===== src/rtl/dmem_arb_pkg.sv =====
// Shared types for the data-memory port arbiter: FSM state and read-response tag encodings.
package dmem_arb_pkg;

  localparam int unsigned DW = 32;
  localparam int unsigned SW = 4;

  typedef enum logic [0:0] {
    ARB   = 1'b0,
    DLOCK = 1'b1
  } arb_state_e;

  typedef enum logic [1:0] {
    TAG_NONE = 2'd0,
    TAG_C    = 2'd1,
    TAG_D    = 2'd2
  } rtag_e;

  // All-zero strobes mean the access is a read.
  function automatic logic is_read(input logic [SW-1:0] wstb);
    return wstb == '0;
  endfunction

endpackage


===== src/rtl/dmem_port_arbiter_if.sv =====
// Bundle of core port (C_*), debug port (D_*) and memory port (M_*) signals around the arbiter.
interface dmem_port_arbiter_if #(
  parameter int unsigned AW = 30
);
  import dmem_arb_pkg::*;

  logic          C_REQ;
  logic [SW-1:0] C_WSTB;
  logic [AW-1:0] C_ADDR;
  logic [DW-1:0] C_WDATA;
  logic          C_GNT;
  logic          C_RVALID;
  logic [DW-1:0] C_RDATA;

  logic          D_REQ;
  logic [SW-1:0] D_WSTB;
  logic [AW-1:0] D_ADDR;
  logic [DW-1:0] D_WDATA;
  logic          D_GNT;
  logic          D_RVALID;
  logic [DW-1:0] D_RDATA;
  logic          D_LOCK;

  logic          M_EN;
  logic [SW-1:0] M_WSTB;
  logic [AW-1:0] M_ADDR;
  logic [DW-1:0] M_WDATA;
  logic [DW-1:0] M_RDATA;

  // Arbiter side.
  modport slave (
    input  C_REQ, C_WSTB, C_ADDR, C_WDATA,
    output C_GNT, C_RVALID, C_RDATA,
    input  D_REQ, D_WSTB, D_ADDR, D_WDATA, D_LOCK,
    output D_GNT, D_RVALID, D_RDATA,
    output M_EN, M_WSTB, M_ADDR, M_WDATA,
    input  M_RDATA
  );

  // Requester / memory side.
  modport master (
    output C_REQ, C_WSTB, C_ADDR, C_WDATA,
    input  C_GNT, C_RVALID, C_RDATA,
    output D_REQ, D_WSTB, D_ADDR, D_WDATA, D_LOCK,
    input  D_GNT, D_RVALID, D_RDATA,
    input  M_EN, M_WSTB, M_ADDR, M_WDATA,
    output M_RDATA
  );

endinterface


===== src/rtl/dmem_arb_starve_cnt.sv =====
// Saturating count of consecutive cycles the debug port was denied while requesting.
module dmem_arb_starve_cnt #(
  parameter int unsigned MAX_WAIT = 8,
  localparam int unsigned CW = $clog2(MAX_WAIT + 1)
) (
  input  logic CLK,
  input  logic RSTN,
  input  logic clr,
  input  logic inc,
  output logic sat_c
);

  logic [CW-1:0] cnt;

  assign sat_c = (cnt == CW'(MAX_WAIT));

  always_ff @(posedge CLK) begin
    if (!RSTN) begin
      cnt <= '0;
    end else if (clr) begin
      cnt <= '0;
    end else if (inc && !sat_c) begin
      cnt <= cnt + CW'(1);
    end
  end

endmodule


===== src/rtl/dmem_port_arbiter.sv =====
// Two-port arbiter for the single-port data memory: core priority, debug starvation guard and lock.
// Optional DMEM_ARB_PERF_EN adds grant/stall performance counters.
module dmem_port_arbiter
  import dmem_arb_pkg::*;
#(
  parameter int unsigned AW       = 30,
  parameter int unsigned MAX_WAIT = 8
) (
  input  logic                CLK,
  input  logic                RSTN,
  dmem_port_arbiter_if.slave  bus
`ifdef DMEM_ARB_PERF_EN
  ,
  output logic [31:0]         PERF_C_GNT,
  output logic [31:0]         PERF_D_GNT,
  output logic [31:0]         PERF_C_STALL
`endif
);

  arb_state_e    state_q, state_d;
  rtag_e         rtag_q, rtag_d;
  logic          c_gnt, d_gnt;
  logic          wait_sat, wait_clr, wait_inc;
  logic [AW-1:0] m_addr;

  dmem_arb_starve_cnt #(
    .MAX_WAIT (MAX_WAIT)
  ) u_starve_cnt (
    .CLK   (CLK),
    .RSTN  (RSTN),
    .clr   (wait_clr),
    .inc   (wait_inc),
    .sat_c (wait_sat)
  );

  // State and read-tag registers.
  always_ff @(posedge CLK) begin
    if (!RSTN) begin
      state_q <= ARB;
      rtag_q  <= TAG_NONE;
    end else begin
      state_q <= state_d;
      rtag_q  <= rtag_d;
    end
  end

  // Next-state: enter lock on a locked debug grant, leave when the lock drops.
  always_comb begin
    state_d = state_q;
    unique case (state_q)
      ARB:     if (d_gnt && bus.D_LOCK) state_d = DLOCK;
      DLOCK:   if (!bus.D_LOCK)         state_d = ARB;
      default: state_d = ARB;
    endcase
  end

  // Grants, memory mux, starvation counter control and response routing.
  always_comb begin
    c_gnt    = 1'b0;
    d_gnt    = 1'b0;
    rtag_d   = TAG_NONE;
    wait_clr = 1'b0;
    wait_inc = 1'b0;
    m_addr   = '0;

    if (RSTN) begin
      unique case (state_q)
        ARB: begin
          if (bus.D_REQ && (wait_sat || !bus.C_REQ)) d_gnt = 1'b1;
          else if (bus.C_REQ)                        c_gnt = 1'b1;
        end
        DLOCK:   d_gnt = bus.D_REQ;
        default: ;
      endcase
    end

    wait_clr = d_gnt || !bus.D_REQ;
    wait_inc = bus.D_REQ && !d_gnt && (state_q == ARB);

    if (d_gnt && is_read(bus.D_WSTB))      rtag_d = TAG_D;
    else if (c_gnt && is_read(bus.C_WSTB)) rtag_d = TAG_C;

    m_addr      = d_gnt ? bus.D_ADDR : bus.C_ADDR;
    bus.C_GNT   = c_gnt;
    bus.D_GNT   = d_gnt;
    bus.M_EN    = c_gnt | d_gnt;
    bus.M_WSTB  = d_gnt ? bus.D_WSTB : (c_gnt ? bus.C_WSTB : '0);
    bus.M_ADDR  = m_addr;
    bus.M_WDATA = d_gnt ? bus.D_WDATA : bus.C_WDATA;

    // A read in flight when reset is applied never returns.
    bus.C_RVALID = RSTN && (rtag_q == TAG_C);
    bus.D_RVALID = RSTN && (rtag_q == TAG_D);
    bus.C_RDATA  = bus.M_RDATA;
    bus.D_RDATA  = bus.M_RDATA;
  end

`ifdef DMEM_ARB_PERF_EN
  always_ff @(posedge CLK) begin
    if (!RSTN) begin
      PERF_C_GNT   <= '0;
      PERF_D_GNT   <= '0;
      PERF_C_STALL <= '0;
    end else begin
      if (c_gnt)                 PERF_C_GNT   <= PERF_C_GNT + 32'd1;
      if (d_gnt)                 PERF_D_GNT   <= PERF_D_GNT + 32'd1;
      if (bus.C_REQ && !c_gnt)   PERF_C_STALL <= PERF_C_STALL + 32'd1;
    end
  end
`endif

endmodule

===== src/flat_wrapper.sv =====
// flat-port wrapper written by rule: the top's interface ports become plain ports
module dmem_port_arbiter_flat import dmem_arb_pkg::*;
#(
  parameter int unsigned AW       = 30,
  parameter int unsigned MAX_WAIT = 8
)
  (CLK, RSTN, bus_C_REQ, bus_C_WSTB, bus_C_ADDR, bus_C_WDATA, bus_C_GNT, bus_C_RVALID, bus_C_RDATA, bus_D_REQ, bus_D_WSTB, bus_D_ADDR, bus_D_WDATA, bus_D_LOCK, bus_D_GNT, bus_D_RVALID, bus_D_RDATA, bus_M_EN, bus_M_WSTB, bus_M_ADDR, bus_M_WDATA, bus_M_RDATA);
  dmem_port_arbiter_if #(.AW(AW)) bus_i ();
  input  logic CLK;
  input  logic RSTN;
  input wire logic [$bits(bus_i.C_REQ)-1:0] bus_C_REQ;
  input wire logic [$bits(bus_i.C_WSTB)-1:0] bus_C_WSTB;
  input wire logic [$bits(bus_i.C_ADDR)-1:0] bus_C_ADDR;
  input wire logic [$bits(bus_i.C_WDATA)-1:0] bus_C_WDATA;
  output wire logic [$bits(bus_i.C_GNT)-1:0] bus_C_GNT;
  output wire logic [$bits(bus_i.C_RVALID)-1:0] bus_C_RVALID;
  output wire logic [$bits(bus_i.C_RDATA)-1:0] bus_C_RDATA;
  input wire logic [$bits(bus_i.D_REQ)-1:0] bus_D_REQ;
  input wire logic [$bits(bus_i.D_WSTB)-1:0] bus_D_WSTB;
  input wire logic [$bits(bus_i.D_ADDR)-1:0] bus_D_ADDR;
  input wire logic [$bits(bus_i.D_WDATA)-1:0] bus_D_WDATA;
  input wire logic [$bits(bus_i.D_LOCK)-1:0] bus_D_LOCK;
  output wire logic [$bits(bus_i.D_GNT)-1:0] bus_D_GNT;
  output wire logic [$bits(bus_i.D_RVALID)-1:0] bus_D_RVALID;
  output wire logic [$bits(bus_i.D_RDATA)-1:0] bus_D_RDATA;
  output wire logic [$bits(bus_i.M_EN)-1:0] bus_M_EN;
  output wire logic [$bits(bus_i.M_WSTB)-1:0] bus_M_WSTB;
  output wire logic [$bits(bus_i.M_ADDR)-1:0] bus_M_ADDR;
  output wire logic [$bits(bus_i.M_WDATA)-1:0] bus_M_WDATA;
  input wire logic [$bits(bus_i.M_RDATA)-1:0] bus_M_RDATA;
  assign bus_i.C_REQ = bus_C_REQ;
  assign bus_i.C_WSTB = bus_C_WSTB;
  assign bus_i.C_ADDR = bus_C_ADDR;
  assign bus_i.C_WDATA = bus_C_WDATA;
  assign bus_C_GNT = bus_i.C_GNT;
  assign bus_C_RVALID = bus_i.C_RVALID;
  assign bus_C_RDATA = bus_i.C_RDATA;
  assign bus_i.D_REQ = bus_D_REQ;
  assign bus_i.D_WSTB = bus_D_WSTB;
  assign bus_i.D_ADDR = bus_D_ADDR;
  assign bus_i.D_WDATA = bus_D_WDATA;
  assign bus_i.D_LOCK = bus_D_LOCK;
  assign bus_D_GNT = bus_i.D_GNT;
  assign bus_D_RVALID = bus_i.D_RVALID;
  assign bus_D_RDATA = bus_i.D_RDATA;
  assign bus_M_EN = bus_i.M_EN;
  assign bus_M_WSTB = bus_i.M_WSTB;
  assign bus_M_ADDR = bus_i.M_ADDR;
  assign bus_M_WDATA = bus_i.M_WDATA;
  assign bus_i.M_RDATA = bus_M_RDATA;
  dmem_port_arbiter #(.AW(AW), .MAX_WAIT(MAX_WAIT)) u_core (.CLK(CLK), .RSTN(RSTN), .bus(bus_i));
endmodule

===== config.mk =====
export PLATFORM = asap7
export DESIGN_NAME = dmem_port_arbiter_flat
export DESIGN_NICKNAME = d
export VERILOG_FILES = /design/src/rtl/dmem_arb_pkg.sv /design/src/rtl/dmem_port_arbiter_if.sv /design/src/rtl/dmem_arb_starve_cnt.sv /design/src/rtl/dmem_port_arbiter.sv /design/src/flat_wrapper.sv
export SDC_FILE = /design/constraint.sdc
export NUM_CORES = 1
export LEC_CHECK = 0
export ABC_AREA = 0
export BUFFER_PORTS_ARGS = -buffer_cell BUFx2_ASAP7_75t_R
export CAP_MARGIN = 20
export CORE_UTILIZATION = 32
export CORNER = TC
export DETAILED_ROUTE_END_ITERATION = 7
export PLACE_DENSITY = 0.83
export SLEW_MARGIN = 20
export SYNTH_ARGS = -nofsm -noshare
export SYNTH_HDL_FRONTEND = slang
export SYNTH_SLANG_ARGS = --single-unit

===== constraint.sdc =====
# times in ps, capacitances in fF
create_clock -name CLK -period 300 [get_ports CLK]
set_clock_uncertainty 5 [all_clocks]
set_input_delay 30 -clock CLK [delete_from_list [all_inputs] [get_ports CLK]]
set_output_delay 30 -clock CLK [all_outputs]
set_load 2 [all_outputs]

; ---- Word-level counts from Yosys, hierarchy flattened
; Cells that the tools add are included.
[word_totals]
reg_bits = 7
output_inout_bits = 135
word_cells = 46
[op_classes]
add_sub_neg = 1
eq_ne = 3
n_mux = 16
n_bitwise = 3
n_reduce_logical = 19
[op_table]
columns = operator, count
row1 = 32-bit two-way mux, 1
row2 = 30-bit two-way mux, 1
row3 = 1-bit logical AND, 9
row4 = 1-bit two-way mux, 9
row5 = 4-bit logical NOT, 2
row6 = 4-bit two-way mux, 2
row7 = "4-bit by 1-bit adder with 4-bit output, second input constant", 1
row8 = "4-bit == test, second input constant", 1
row9 = 1-bit logical NOT, 4
row10 = 1-bit case mux with 2 select lines, 2
row11 = 2-bit OR reduction, 2
row12 = "2-bit by 1-bit == test with 1-bit output, second input constant", 1
row13 = "2-bit == test, second input constant", 1
row14 = 1-bit logical OR, 2
row15 = 2-bit two-way mux, 1
row16 = 1-bit NOT, 2
row17 = 1-bit bitwise OR, 1

; ---- Depth between registers and ports, before layout
; Gate-level depths: netlist (run 1).
[depth]
depth_word = 10
depth_mapped = 6

; ---- Modules after synthesis
; A second synthesis (run 1) with hierarchy kept.
[hier_totals]
hier_cells = 278
area_unflattened_um2 = 26.856
[by_module_without_submodules]
columns = mod, instances, cells_each, area_each_um2, seq_area_each_um2
row1 = dmem_port_arbiter, 1, 253, 23.649, 0.875
row2 = dmem_arb_starve_cnt, 1, 25, 3.208, 1.166

; ---- Least setup slack after synthesis (run 1)
; OpenSTA, ideal clock, no wires.
[synth_timing]
path_type = flip-flop to output port
start = reg u_core.u_starve_cnt.cnt[0]
end = out bus_M_WSTB[0]
t_arrival_ps = 220.7
t_required_ps = 265.0
path_slack_ps = 44.3
path_stages_with_launch = 7
cell_sequence = DFFHQNx1 -> AND2x4 -> AO31x2 -> BUFx6f -> BUFx12f -> AND3x1 -> OA21x2
[synth_via]
elab_chain_len = 8
word_cells_on_any_way = 11
cone_classes = eq/ne: 1 / mux: 8 / reduce/logical: 2
[synth_lines]
columns = item, line
row1 = start: declaration, dmem_arb_starve_cnt.sv:13  ; logic [CW-1:0] cnt;
row2 = start signal: assignment, dmem_arb_starve_cnt.sv:23  ; cnt <= cnt + CW'(1);
row3 = 4-bit == test (*), dmem_arb_starve_cnt.sv:15  ; assign sat_c = (cnt == CW'(MAX_WAIT));
row4 = 1-bit logical OR (*), dmem_port_arbiter.sv:69  ; if (bus.D_REQ && (wait_sat || !bus.C_REQ)) d_gnt = 1'b1;
row5 = 1-bit logical AND (*), dmem_port_arbiter.sv:69
row6 = 1-bit two-way mux, dmem_port_arbiter.sv:69
row7 = 1-bit two-way mux, dmem_port_arbiter.sv:67  ; unique case (state_q)
row8 = 1-bit two-way mux, dmem_port_arbiter.sv:66  ; if (RSTN) begin
row9 = 4-bit two-way mux, dmem_port_arbiter.sv:87  ; bus.M_WSTB = d_gnt ? bus.D_WSTB : (c_gnt ? bus.C_WSTB : '0);
row10 = 4-bit two-way mux (*), dmem_port_arbiter.sv:87
row11 = end: declaration, flat_wrapper.sv:27  ; output wire logic [$bits(bus_i.M_WSTB)-1:0] bus_M_WSTB;
; Every way passes the cells marked *; elsewhere a longest branch is shown, timed or not.

; ---- Final worst setup path (run 1)
[layout_timing]
start = reg u_core.u_starve_cnt.cnt[0]
end = out bus_M_WDATA[4]
[layout_via]
elab_chain_len = 7
[layout_lines]
columns = item, line
row1 = 4-bit == test, dmem_arb_starve_cnt.sv:15
row2 = 1-bit logical OR, dmem_port_arbiter.sv:69
row3 = 1-bit logical AND, dmem_port_arbiter.sv:69
row4 = 1-bit two-way mux, dmem_port_arbiter.sv:69
row5 = 1-bit case mux with 2 select lines, dmem_port_arbiter.sv:67
row6 = 1-bit two-way mux, dmem_port_arbiter.sv:66
row7 = 32-bit two-way mux, dmem_port_arbiter.sv:89  ; bus.M_WDATA = d_gnt ? bus.D_WDATA : bus.C_WDATA;
row8 = end: declaration, flat_wrapper.sv:29  ; output wire logic [$bits(bus_i.M_WDATA)-1:0] bus_M_WDATA;
; Every way passes these cells.

==> results.md, run 1 <==
Run status:
- The flow ran to the end, and the final reports show no timing, DRC or antenna violations.

Global route:
- Global routing finished with a remaining overflow of 0.
- The first global-routing pass estimated 1440 µm of wire.
- The via count of the first global-routing pass is 2999.
- The global routing usage summed across all routing layers is 9.16%.
- Entering global routing, the biggest net connects 69 pins.

Logic synthesis:
- The net count of the mapped netlist is 434.
- Summed over all instances, the cell type with the most area after synthesis is AND3x1.
- The instance count of the mapped netlist is 265.
- The number of distinct library cell variants in the gate-level netlist after synthesis is 31.
- The async set-or-reset flop fraction in the synthesized netlist is 0%.
- The leading cell type by number of instances after synthesis is BUFx2.
- The synthesized netlist occupies a cell area of 25.4 µm².
- Of the synthesized area, sequential elements account for 8.05%.
- After synthesis, the cell types taking the most area are AND3x1, BUFx2, AO21x1, DFFHQNx1, AO21x2.
- Among all flip-flop cells after synthesis, the most frequent one is DFFHQNx1.
- Of the post-synthesis cell area, the dominant cell type holds 23.5%.
- For this run, the number of Yosys warnings is 1.
- After synthesis, the most frequently instantiated cells are BUFx2, AND3x1, AO21x1.
- The synthesis-stage register bit count is 7.
- The mean area per synthesized cell is 0.0957 µm².

Drt:
- For this run, the detailed router's first-pass iteration total came to 4.
- The detailed-route vias per instance is 6.61.
- The detailed router placed 3085 vias in this run.
- After detailed routing, the number of remaining DRC violations is 0.
- The routed design has 943 µm of wire.
- The count of nets left with antenna violations after detail routing is 0.
- After detailed routing, the average wire length per cell comes to 2.02 µm.
- The iteration-0 DRC count of the detailed router is 49.

Pwr:
- The switching share of power is 36.4%.
- The internal power of the cells totals 0.111 mW.
- The switching power of the nets is 0.0634 mW.
- The static leakage is 34.0 nW.
- IR analysis of the VDD net gives a maximum drop of 1010 µV.
- The post-layout total power is 0.174 mW.
- Per report_power, the sequential group accounts for 16.6% of the total.
- The total power density per cell area is 4640 nW/µm².
- The share of total power dissipated in the clock network is 13.7%.
- The power share of the combinational group is 69.6%.

Placement:
- The global placer's final weighted congestion is 0.552.
- In this run the tool buffered the top-level ports with 207 buffer cells.
- The half-perimeter wire length after detailed placement is 789 µm.
- Once placement finished, the instance area stood at 36.4 µm².

Worst setup path:
- At the worst endpoint, the required time is 265 ps.
- The worst setup path is launched from a flop.
- The worst reg2reg path startpoint is u_core.u_starve_cnt.cnt[0].
- Tracing the worst setup path back leads to its startpoint at u_core.u_starve_cnt.cnt[0].
- The arrival time at the worst endpoint is 259 ps.
- In this run the worst path has a maximum fanout of 34.
- The critical path is of the reg -> out type.
- The category of the worst setup path capture point is an output port.

Run:
- The number of violations of the max-capacitance limit is 0.

Clocking:
- CTS built an H-tree with a depth of 1.
- The cell sitting at the root of the clock tree is a BUFx2.
- No sink is reached through more buffers than the 2 on the longest clock path.
- The number of sinks handled by clock tree synthesis is 7.
- The clock transition at the registers of the reported paths is 16 ps.
- The total CTS buffers is 3.
- The clock latency on the worst-skew pair is 38 ps.
- The CTS tree is built.

STA:
- The number of endpoints with negative hold slack in the final report is 0.
- For the finished layout, the period the worst path requires is 294 ps.
- Of the available clock period, the critical path in the final layout requires 98.1%.
- The number of pins with negative max-slew slack in the final report is 0.
- Derived from the worst setup path, the maximum achievable clock frequency is 3400 MHz.
- The total of endpoints with negative setup slack in the final report is 0.
- For the pin with the worst max-slew slack, the measured transition is 87.2 ps.
- The final-layout setup total negative slack is 0 ps.
- The worst pin sits at a relative slew slack of 72.8%.
- Final hold analysis gives a worst-case slack of 11.6 ps.
- Setup repair after global routing could not meet its margin everywhere.

Final layout:
- The flip-flop and latch area is 2.04 µm².
- Counting the fill cells in the layout gives 437.
- Compared with the post-synthesis result, the final layout area differs by 47.9%.
- For this run, the share of the core covered by cells in the final layout is 49.0%.
- The final design instance area without fill is 37.5 µm².
- The final net count is 573.
- The number of antenna diodes in the final layout is 0.
- Cells with a size suffix above 1 make up 66.0% of the layout.
- The area of combinational cells with multiple inputs is 16.1 µm².

Floorplanning:
- Once the floorplan was initialized, standard cells occupied 33.1% of the core.
- The horizontal extent of the die is 10.9 µm.
- The total area inside the core boundary comes to 76.5 µm².
- The boundary pin count is 304.
- The die covers 119 µm².
- The height of the die is 10.9 µm.
- The placement row count is 32.

Worst hold path:
- The startpoint identified for the worst hold timing path is bus_D_WSTB[1].
- The worst min-delay path category is in -> reg.
timing repair:
| item | 4_1_cts | 5_1_grt |
|---|---|---|
| gates resized for setup | 3 | 7 |
| pin swaps | 0 | 5 |
| setup buffers | 1 | 2 |
| setup endpoints to repair | 66 | 66 |
| hold buffers | 0 | 0 |
| gates cloned | 0 | 1 |
metrics by stage:
step                      std cells  setup WS [ps]
after detailed placement        459           36.6
final                           467           5.73
after floorplan                 265           44.3
after CTS                       464         0.0394
after global placement          459           36.8
after global routing            467          -1.73
state kept, by name, indices dropped and copies added (netlist names):
signal	count
u_core.u_starve_cnt.cnt	4
u_core.state_q	1
u_core.rtag_q	2
per-layer routing:
| metal | GRT usage (%) | wire length [µm] |
|---|---|---|
| M7 | 0 | 0 |
| M6 | 1.29 | 12 |
| M5 | 8.44 | 153 |
| M4 | 3.11 | 113 |
| M3 | 15.9 | 387 |
| M2 | 17.3 | 276 |
critical path: stages (launching register included):
cell and delay, ps:
DFFHQNx1 57, AND2x4 23, AO31x2 33, BUFx16f 29
AND3x1 29, AO21x1 18, BUFx2 22
path summary, 6_finish.rpt:
| check | cells after the start | slack, ps | end |
|---|---|---|---|
| min reg2reg | 2 | 75 | u_core.u_starve_cnt.cnt[3] |
| max reg2reg | 6 | 61 | u_core.u_starve_cnt.cnt[3] |
| min | 3 | 12 | u_core.rtag_q[1] |
| max | 6 | 6 | bus_M_WDATA[4] |
cell families (layout without fill, tap and decap cells):
logic type             Yosys count  count (layout)  synth area share (%)
AO/OA/AOI/OAI                   77              77                  31.0
AND/OR/NAND/NOR                 84              84                  30.8
XOR/XNOR                         2               2                  1.27
flip-flops                       7               7                  8.05
buffers and inverters           95             233                  28.9
placed cells by master, fill, tap and decap left out:
master / netlist / layout
BUFx3: 5 / 9
AND2x2: 2 / 2
INVx1: 8 / 6
OR4x2: 1 / 1
AO21x1: 47 / 47
OR4x1: 2 / 2
OA211x2: 2 / 2
OA21x2: 5 / 5
AND3x1: 68 / 68
DFFHQNx1: 7 / 7
NAND2x1: 2 / 1
OR3x1: 3 / 3
BUFx6f: 4 / 1
AO21x2: 16 / 16
BUFx12f: 1 / 1
AO32x2: 2 / 2
INVx2: 1 / 3
XOR2x2: 1 / 1
AND5x1: 1 / 1
AOI221x1: 1 / 1
AND2x4: 2 / 2
BUFx10: 0 / 1
NOR2x1: 1 / 1
AND5x2: 1 / 1
BUFx2: 74 / 211
OA31x2: 2 / 2
XNOR2x2: 1 / 1
NAND2x2: 1 / 2
OA221x2: 1 / 1
AO31x2: 1 / 1
BUFx16f: 0 / 1
layout make-up:
type,instances,area share (%)
Inverter,9,1.17
Tap cell,64,4.98
Clock buffer,4,0.778
Sequential cell,7,5.44
Timing Repair Buffer,220,44.8
Multi-Input combinational cell,163,42.8
power groups by stage:
stage | combinational [mW] | clock (mW) | sequential (mW)
after global placement | 0.118 | 0 | 0.0297
after detailed placement | 0.118 | 0 | 0.0297
after global routing | 0.127 | 0.0254 | 0.0289
final | 0.121 | 0.0239 | 0.0289
after CTS | 0.119 | 0.0242 | 0.0289
after floorplan | 0.0854 | 0 | 0.0300
(Power assumes the default switching activity.)
==> run 2, diff against run 1 <==
- CORE_MARGIN: unset -> 2
- CORE_UTILIZATION: 32 -> 33
- SYNTH_HIERARCHICAL: unset -> 1
- SYNTH_MINIMUM_KEEP_SIZE: unset -> 0
==> run 2 against run 1 <==
  * Routed wire length grew 43%
  * Via count increased by 11%
  * Count of clock-buffer cells in the layout did not move
  * Largest cell class unchanged
  * Critical endpoint is now bus_M_ADDR[4]
  * Critical path depth grew 2
  * Sequential share of layout area shrank 0.69 points
  * Hold slack improved by 4.2 ps
  * Synthesized cell count rose by 4.9%
  * The flow now finishes with violations (setup timing)
  * Design area increased by 15%
  * Fmax decreased by 7.5%
  * Sequential cell count unchanged
  * Synthesized area is 5.9% higher
==> results.md, run 2 <==
Final layout:
- The layout overhead on the synthesized area is 60.0% (was 47.9%).
- The fraction of final layout cells with drive strength greater than 1 was 77.7% (was 66.0%).
- Top flop regs: u_core/u_starve_cnt/cnt (4), u_core/rtag_q (2), u_core/state_q (1) (was u_core.u_starve_cnt.cnt (4), u_core.rtag_q (2), u_core.state_q (1)).
- The commonest non-fill, non-tap cell in the layout is BUFx2 (unchanged).
- Commonest cells after routing, fill and taps aside: BUFx2, BUFx3, OA211x2 (was BUFx2, AND3x1, AO21x1).
- The number of flip-flops in the largest register is 4 (unchanged).
- The total inserted antenna cells was 0 (unchanged).
- The register containing the most flip-flops in the final layout is u_core/u_starve_cnt/cnt (was u_core.u_starve_cnt.cnt).
- The final net count came to 596 (was 573).
- The filler cell count was 429 (was 437).

STA:
- The number of pins with negative max-slew slack in the final report is 0 (unchanged).
- The total of endpoints with negative setup slack in the final report is 67 (was 0).
- The shortest clock period the worst path allows after layout is 318 ps (was 294 ps).
- The fmax is 3140 MHz (was 3400 MHz).
- The final-layout setup total negative slack was -910 ps (was 0 ps).
- The worst relative slew slack is 75.9% (was 72.8%).
- Setup repair after global routing missed its margin: yes (unchanged).
- The final worst-path cycle share is 106% (was 98.1%).
- The number of endpoints with negative hold slack in the final report is 0 (unchanged).
- The minimum hold slack is 15.8 ps (was 11.6 ps).
- The slew at the pin with the worst max-slew slack is 77.0 ps (was 87.2 ps).
- The post-route worst setup slack is -18.2 ps (was 5.73 ps).

Floorplanning:
- The height of the die is 13.0 µm (was 10.9 µm).
- The full die area came to 170 µm² (was 119 µm²).
- The starting utilization of the core area is 34.7% (was 33.1%).
- The placement row count is 32 (unchanged).
- The horizontal extent of the die is 13.0 µm (was 10.9 µm).
- The core footprint is 77.4 µm² (was 76.5 µm²).
- The boundary pin count is 304 (unchanged).

Logic synthesis:
- The async set-or-reset flop fraction in the synthesized netlist is 0% (unchanged).
- The leading cell type by number of instances after synthesis is BUFx2 (unchanged).
- The sequential-to-total area share from yosys stat came to 7.60% (was 8.05%).
- The count of yosys warnings during synthesis is 34 (was 1).
- The fraction of post-synthesis cell area in the top cell type by area was 30.0% (was 23.5%).
- The area of the mapped netlist is 26.9 µm² (was 25.4 µm²).
- The number of distinct library cell variants in the gate-level netlist after synthesis was 23 (was 31).
- Largest cells by area after synthesis: OA211x2, BUFx2, AO21x1, DFFHQNx1, AND3x1 (was AND3x1, BUFx2, AO21x1, DFFHQNx1, AO21x2).
- Most common library cells after synthesis: BUFx2, OA211x2, AO21x1 (was BUFx2, AND3x1, AO21x1).
- The most used flip-flop cell after synthesis is DFFHQNx1 (unchanged).
- The net count of the mapped netlist is 447 (was 434).
- The synthesis-stage register bit count is 7 (unchanged).
- The instance count of the mapped netlist is 278 (was 265).
- The mean area per synthesized cell came to 0.0966 µm² (was 0.0957 µm²).
- The largest area contributor in the synthesized netlist is OA211x2 (was AND3x1).

Pwr:
- The clock share of power is 12.3% (was 13.7%).
- The sequential share of power is 15.2% (was 16.6%).
- The internal power summed over all cells is 0.125 mW (was 0.111 mW).
- The power share of the combinational group is 72.5% (was 69.6%).
- The total power density per cell area was 4400 nW/µm² (was 4640 nW/µm²).
- The static leakage is 47.3 nW (was 34.0 nW).
- The highest ir drop seen on vdd is 1010 µV (about the same).
- The switching share of power is 33.8% (was 36.4%).
- The switching power of the nets is 0.0640 mW (was 0.0634 mW).

Global route:
- The first-pass GRT wire length is 1890 µm (was 1440 µm).
- The via count of the first global-routing pass was 3236 (was 2999).
- The pin count of the biggest net entering global routing is 39 (was 69).
- The global routing usage summed across all routing layers is 8.92% (was 9.16%).
- The total overflow reported by the global router was 0 (unchanged).

Drt:
- The iteration count of the initial detailed-routing pass is 4 (unchanged).
- The detailed-route via count came to 3431 (was 3085).
- The count of nets left with antenna violations after detail routing came to 0 (unchanged).
- The number of remaining DRC errors came to 0 (unchanged).
- The routed wirelength normalized by instance count is 2.76 µm (was 2.02 µm).
- The iteration-0 DRC count of the detailed router is 109 (was 49).
- The detailed-route vias per instance is 7.00 (was 6.61).
- The routed wire length is 1350 µm (was 943 µm).

Worst setup path:
- The critical setup path kind is reg -> out (unchanged).
- The largest fanout on the critical path is 28 (was 34).
- The nature of the critical path startpoint is a flop (unchanged).
- The number of cells traversed by the worst register-to-register path is 10 (was 6).
- List of cells traversed by the critical path: INVx3, OR4x1, INVx2, BUFx6f, BUFx12f, OA211x2, AO21x1, BUFx3 (was AND2x4, AO31x2, BUFx16f, AND3x1, AO21x1, BUFx2).
- The worst reg2reg path startpoint is u_core/u_starve_cnt/cnt[0] (was u_core.u_starve_cnt.cnt[0]).
- The category of the worst setup path capture point is an output port (unchanged).
- The arrival time at the worst endpoint is 283 ps (was 259 ps).
- The peak per-stage delay on the critical path is 62 ps (was 57 ps).
- The worst setup path startpoint is u_core/u_starve_cnt/cnt[0] (was u_core.u_starve_cnt.cnt[0]).
- The library cell contributing the largest single delay on the critical path was DFFHQNx1 (unchanged).
- The critical path data required time was 265 ps (about the same).

Clocking:
- The CTS tree is built (unchanged).
- The clock transition at the registers of the reported paths is 15 ps (was 16 ps).
- The number of sinks handled by clock tree synthesis is 7 (unchanged).
- The hold buffer count at cts is 0 (unchanged).
- The root buffer cell is BUFx2 (unchanged).
- The total CTS buffers is 3 (unchanged).
- The count of H-tree levels built during CTS is 1 (unchanged).
- The maximum root-to-sink buffer count is 2 (unchanged).
- The clock latency on the worst-skew pair came to 37 ps (was 38 ps).

Worst hold path:
- The number of cells on the worst hold path came to 3 (unchanged).
- The beginning of the worst hold path is bus_D_WSTB[2] (was bus_D_WSTB[1]).
- The worst min-delay path category is in -> reg (unchanged).

Placement:
- The half-perimeter wire length after detailed placement was 1100 µm (was 789 µm).
- The minimum setup slack after placement is 17.9 ps (was 36.6 ps).
- The global placer's final weighted congestion was 0.560 (was 0.552).
- The number of I/O port buffers came to 207 (unchanged).

Run:
- The number of violations of the max-capacitance limit is 0 (unchanged).

Run status:
- The final reports fail on setup timing.
- Status: finished, violations left (was complete, no violations).
[run 2: worst paths after layout]
path	endpoint	slack [ps]
max reg2reg	u_core/u_starve_cnt/cnt[0]	2
min reg2reg	u_core/u_starve_cnt/cnt[2]	77
min	u_core/rtag_q[1]	16
max	bus_M_ADDR[4]	-18
[run 2: power by group through the flow]
stage / registers, mW / logic (mW) / clock network, mW
floorplan: 0.0297 / 0.0816 / 0
global placement: 0.0296 / 0.117 / 0
detailed placement: 0.0296 / 0.118 / 0
CTS: 0.0287 / 0.136 / 0.0232
global route: 0.0287 / 0.143 / 0.0242
finish: 0.0287 / 0.137 / 0.0232
[run 2: logic make-up after synthesis]
logic type / synth area share, %
AO/OA/AOI/OAI: 54.7
buffers and inverters: 28.6
flip-flops: 7.60
AND/OR/NAND/NOR: 9.12
[run 2: metal layers]
layer	up-vias	track usage [%]	wire, µm
M6	0	0.661	7
M2	1623	15.1	383
M7	-	0	0
M3	339	15.7	523
M5	29	6.41	181
M4	180	6.83	254
M1	1260	-	-
[run 2: metrics by stage]
step                      util (%)  power [mW]  cell area (µm²)  cells
after detailed placement      49.3       0.147             38.2    469
after global placement        49.3       0.146             38.2    469
after floorplan                  -       0.111             27.0    278
after global routing          55.5       0.196             43.0    490
after CTS                     54.9       0.188             42.5    487
final                         55.5       0.189             43.0    490
[run 2: critical path, delay by kind of cell (launching register included)]
family                 cells  cell delay (ps)
flip-flops                 1               62
AND/OR/NAND/NOR            1               44
AO/OA/AOI/OAI              2               47
buffers and inverters      5               87
[run 2: cell type report]
| class | count | area (µm²) | share of cell area [%] |
|---|---|---|---|
| Timing Repair Buffer | 237 | 20.8 | 48.5 |
| Clock buffer | 4 | 0.292 | 0.679 |
| Inverter | 12 | 0.671 | 1.56 |
| Multi-Input combinational cell | 166 | 17.3 | 40.2 |
| Sequential cell | 7 | 2.04 | 4.75 |
| Tap cell | 64 | 1.87 | 4.34 |
[run 2: repair_timing]
| action | 4_1_cts | 5_1_grt |
|---|---|---|
| endpoints found under the setup margin | 68 | 71 |
| pin swaps | 2 | 1 |
| gates cloned | 8 | 0 |
| resized for setup | 103 | 9 |
| setup buffers | 7 | 3 |
==> run 3, diff against run 2 <==
- SETUP_SLACK_MARGIN: unset -> 50.0
==> run 3 against run 2 <==
  * The run still ends with setup timing unresolved
  * Clock power rose by 4%
  * Global-route usage fell by 0.91 points
  * Count of clock-buffer cells in the layout did not move
==> results.md, run 3 (same netlist as run 2, synthesis figures left out) <==
Floorplanning:
- The core footprint is 77.4 µm² (unchanged).
- The full die area is 170 µm² (unchanged).
- The placement row count was 32 (unchanged).
- The starting utilization of the core area is 34.7% (unchanged).
- The horizontal extent of the die came to 13.0 µm (unchanged).
- The height of the die is 13.0 µm (unchanged).
- The boundary pin count is 304 (unchanged).

Final layout:
- The number of standard cells in the layout, taps in and fillers out is 486 (was 490).
- The flip-flop and latch area came to 2.04 µm² (unchanged).
- The fraction of final layout cells with drive strength greater than 1 is 77.3% (was 77.7%).
- Commonest cells after routing, fill and taps aside: BUFx2, OA211x2, AO21x1 (was BUFx2, BUFx3, OA211x2).
- The area of combinational cells with multiple inputs is 17.3 µm² (unchanged).
- The final design instance area without fill is 41.6 µm² (was 43.0 µm²).
- The final net count is 592 (was 596).
- The filler cell count came to 419 (was 429).
- The layout overhead on the synthesized area is 55.1% (was 60.0%).
- The register containing the most flip-flops in the final layout was u_core/u_starve_cnt/cnt (unchanged).
- The number of flip-flops in the largest register is 4 (unchanged).
- Top flop regs: u_core/u_starve_cnt/cnt (4), u_core/rtag_q (2), u_core/state_q (1) (unchanged).
- The total inserted antenna cells is 0 (unchanged).
- The commonest non-fill, non-tap cell in the layout is BUFx2 (unchanged).

Worst setup path:
- The worst setup path startpoint was u_core/state_q (was u_core/u_starve_cnt/cnt[0]).
- The critical path data required time is 265 ps (about the same).
- The nature of the critical path startpoint is a flop (unchanged).
- The peak per-stage delay on the critical path is 60 ps (was 62 ps).
- The category of the worst setup path capture point is an output port (unchanged).
- The library cell contributing the largest single delay on the critical path is OA211x2 (was DFFHQNx1).
- The endpoint of the worst setup timing path is bus_M_ADDR[5] (was bus_M_ADDR[4]).
- The number of cells traversed by the worst register-to-register path came to 10 (unchanged).
- The arrival time at the worst endpoint came to 286 ps (was 283 ps).
- The worst reg2reg path startpoint is u_core/u_starve_cnt/cnt[1] (was u_core/u_starve_cnt/cnt[0]).
- The critical setup path kind is reg -> out (unchanged).
- The slack of the worst reg-to-reg path is -7 ps (was 2 ps).
- List of cells traversed by the critical path: NAND2x1, BUFx6f, OA211x2, AO21x1, BUFx2 (was INVx3, OR4x1, INVx2, BUFx6f, BUFx12f, OA211x2, AO21x1, BUFx3).
- The largest fanout on the critical path is 66 (was 28).
- The endpoint of the most critical register-to-register path was u_core/u_starve_cnt/cnt[0] (unchanged).

Pwr:
- The internal power summed over all cells is 0.119 mW (was 0.125 mW).
- The post-layout total power is 0.184 mW (was 0.189 mW).
- The sequential share of power is 15.6% (was 15.2%).
- The switching power of the nets came to 0.0643 mW (was 0.0640 mW).
- The static leakage was 44.1 nW (was 47.3 nW).
- The highest ir drop seen on vdd is 1240 µV (was 1010 µV).
- The switching share of power came to 35.1% (was 33.8%).
- The clock share of power came to 13.2% (was 12.3%).
- The power share of the combinational group was 71.2% (was 72.5%).
- The total power density per cell area came to 4410 nW/µm² (was 4400 nW/µm²).

Clocking:
- The number of sinks handled by clock tree synthesis is 7 (unchanged).
- The CTS tree is built (unchanged).
- The root buffer cell is BUFx2 (unchanged).
- The clock latency on the worst-skew pair came to 37 ps (about the same).
- The count of H-tree levels built during CTS came to 1 (unchanged).
- The hold buffer count at cts is 0 (unchanged).
- The maximum root-to-sink buffer count is 2 (unchanged).
- The total CTS buffers is 3 (unchanged).
- The clock transition at the registers of the reported paths is 16 ps (was 15 ps).

STA:
- The final worst-path cycle share is 107% (was 106%).
- The shortest clock period the worst path allows after layout is 321 ps (was 318 ps).
- The number of pins with negative max-slew slack in the final report is 0 (unchanged).
- The worst relative slew slack is 57.2% (was 75.9%).
- The post-route worst setup slack is -21.1 ps (was -18.2 ps).
- The final-layout setup total negative slack is -1084 ps (was -910 ps).
- The slew at the pin with the worst max-slew slack came to 137 ps (was 77.0 ps).
- The number of endpoints with negative hold slack in the final report is 0 (unchanged).
- The fmax came to 3110 MHz (was 3140 MHz).
- Setup repair after global routing missed its margin: yes (unchanged).
- The total of endpoints with negative setup slack in the final report came to 69 (was 67).

Drt:
- The detailed-route vias per instance is 6.93 (was 7.00).
- The iteration count of the initial detailed-routing pass came to 4 (unchanged).
- The number of remaining DRC errors was 0 (unchanged).
- The iteration-0 DRC count of the detailed router is 86 (was 109).
- The routed wire length is 1320 µm (was 1350 µm).
- The count of nets left with antenna violations after detail routing is 0 (unchanged).
- The detailed-route via count came to 3366 (was 3431).
- The routed wirelength normalized by instance count is 2.71 µm (was 2.76 µm).

Run:
- The number of violations of the max-capacitance limit was 0 (unchanged).

Worst hold path:
- The worst min-delay path category is in -> reg (unchanged).
- The beginning of the worst hold path is bus_D_WSTB[2] (unchanged).

Run status:
- Violations in the final reports: setup timing (unchanged).
- Status: finished, violations left (unchanged).

Global route:
- The global routing usage summed across all routing layers came to 8.01% (was 8.92%).
- The first-pass GRT wire length is 1750 µm (was 1890 µm).
- The pin count of the biggest net entering global routing came to 67 (was 39).
- The via count of the first global-routing pass is 3131 (was 3236).
- The total overflow reported by the global router is 0 (unchanged).

Placement:
- The number of I/O port buffers is 207 (unchanged).
- The half-perimeter wire length after detailed placement is 1050 µm (was 1100 µm).
- The global placer's final weighted congestion came to 0.557 (was 0.560).
- The number of cells after detailed placement is 470 (was 469).
- The cell area reported after detailed placement is 38.3 µm² (was 38.2 µm²).
==> run 3: final cells by class <==
type / instances / area share [%]
Tap cell: 64 / 4.48
Inverter: 12 / 1.58
Timing Repair Buffer: 233 / 46.9
Multi-Input combinational cell: 166 / 41.5
Sequential cell: 7 / 4.90
Clock buffer: 4 / 0.700
==> run 3: worst max-delay path, delay by kind of cell, from the launching register on <==
family,cells,cell delay [ps]
AOI/OAI and AO/OA,2,83
DFF,1,57
buffers and inverters,2,51
and+or+nand+nor,1,18
==> run 3: stage by stage <==
step           setup WS [ps]  util, %  hold WS [ps]
2_1_floorplan          -3.32        -          34.6
3_3_place_gp            9.33     49.5          54.6
3_5_place_dp            4.83     49.5          53.7
4_1_cts                -10.7     50.3          12.2
5_1_grt                -25.8     53.8          12.1
6_report               -21.1     53.8          12.9
==> run 3: how the worst min path moves through the flow <==
stage / end / slack (ps) / depth (start not counted)
floorplan: u_core/rtag_q[1] / 35 / 2
global placement: u_core/rtag_q[1] / 55 / 3
detailed placement: u_core/rtag_q[1] / 54 / 3
CTS: u_core/rtag_q[1] / 12 / 3
global route: u_core/rtag_q[1] / 12 / 3
finish: u_core/rtag_q[1] / 13 / 3
==> run 3: routing by layer <==
| metal | share of wire (%) | wire length (µm) | GRT usage (%) |
|---|---|---|---|
| M2 | 30 | 397 | 14.1 |
| M7 | 0 | 0 | 0 |
| M5 | 13 | 165 | 5.56 |
| M6 | 0.68 | 9 | 0.808 |
| M4 | 18 | 234 | 6.33 |
| M3 | 39 | 508 | 13.6 |
==> run 3: what timing repair did <==
item                       in CTS  in global routing
gates cloned                    0                  9
pin swaps                       2                  4
setup buffers                   0                  3
gates resized for setup        12                 55
setup endpoints to repair      73                 73
==> run 3: power groups by stage <==
stage | clock [mW] | sequential (mW) | combinational [mW]
finish | 0.0242 | 0.0286 | 0.131
global route | 0.0253 | 0.0286 | 0.136
CTS | 0.0240 | 0.0286 | 0.120
detailed placement | 0 | 0.0295 | 0.118
global placement | 0 | 0.0295 | 0.117
floorplan | 0 | 0.0297 | 0.0820
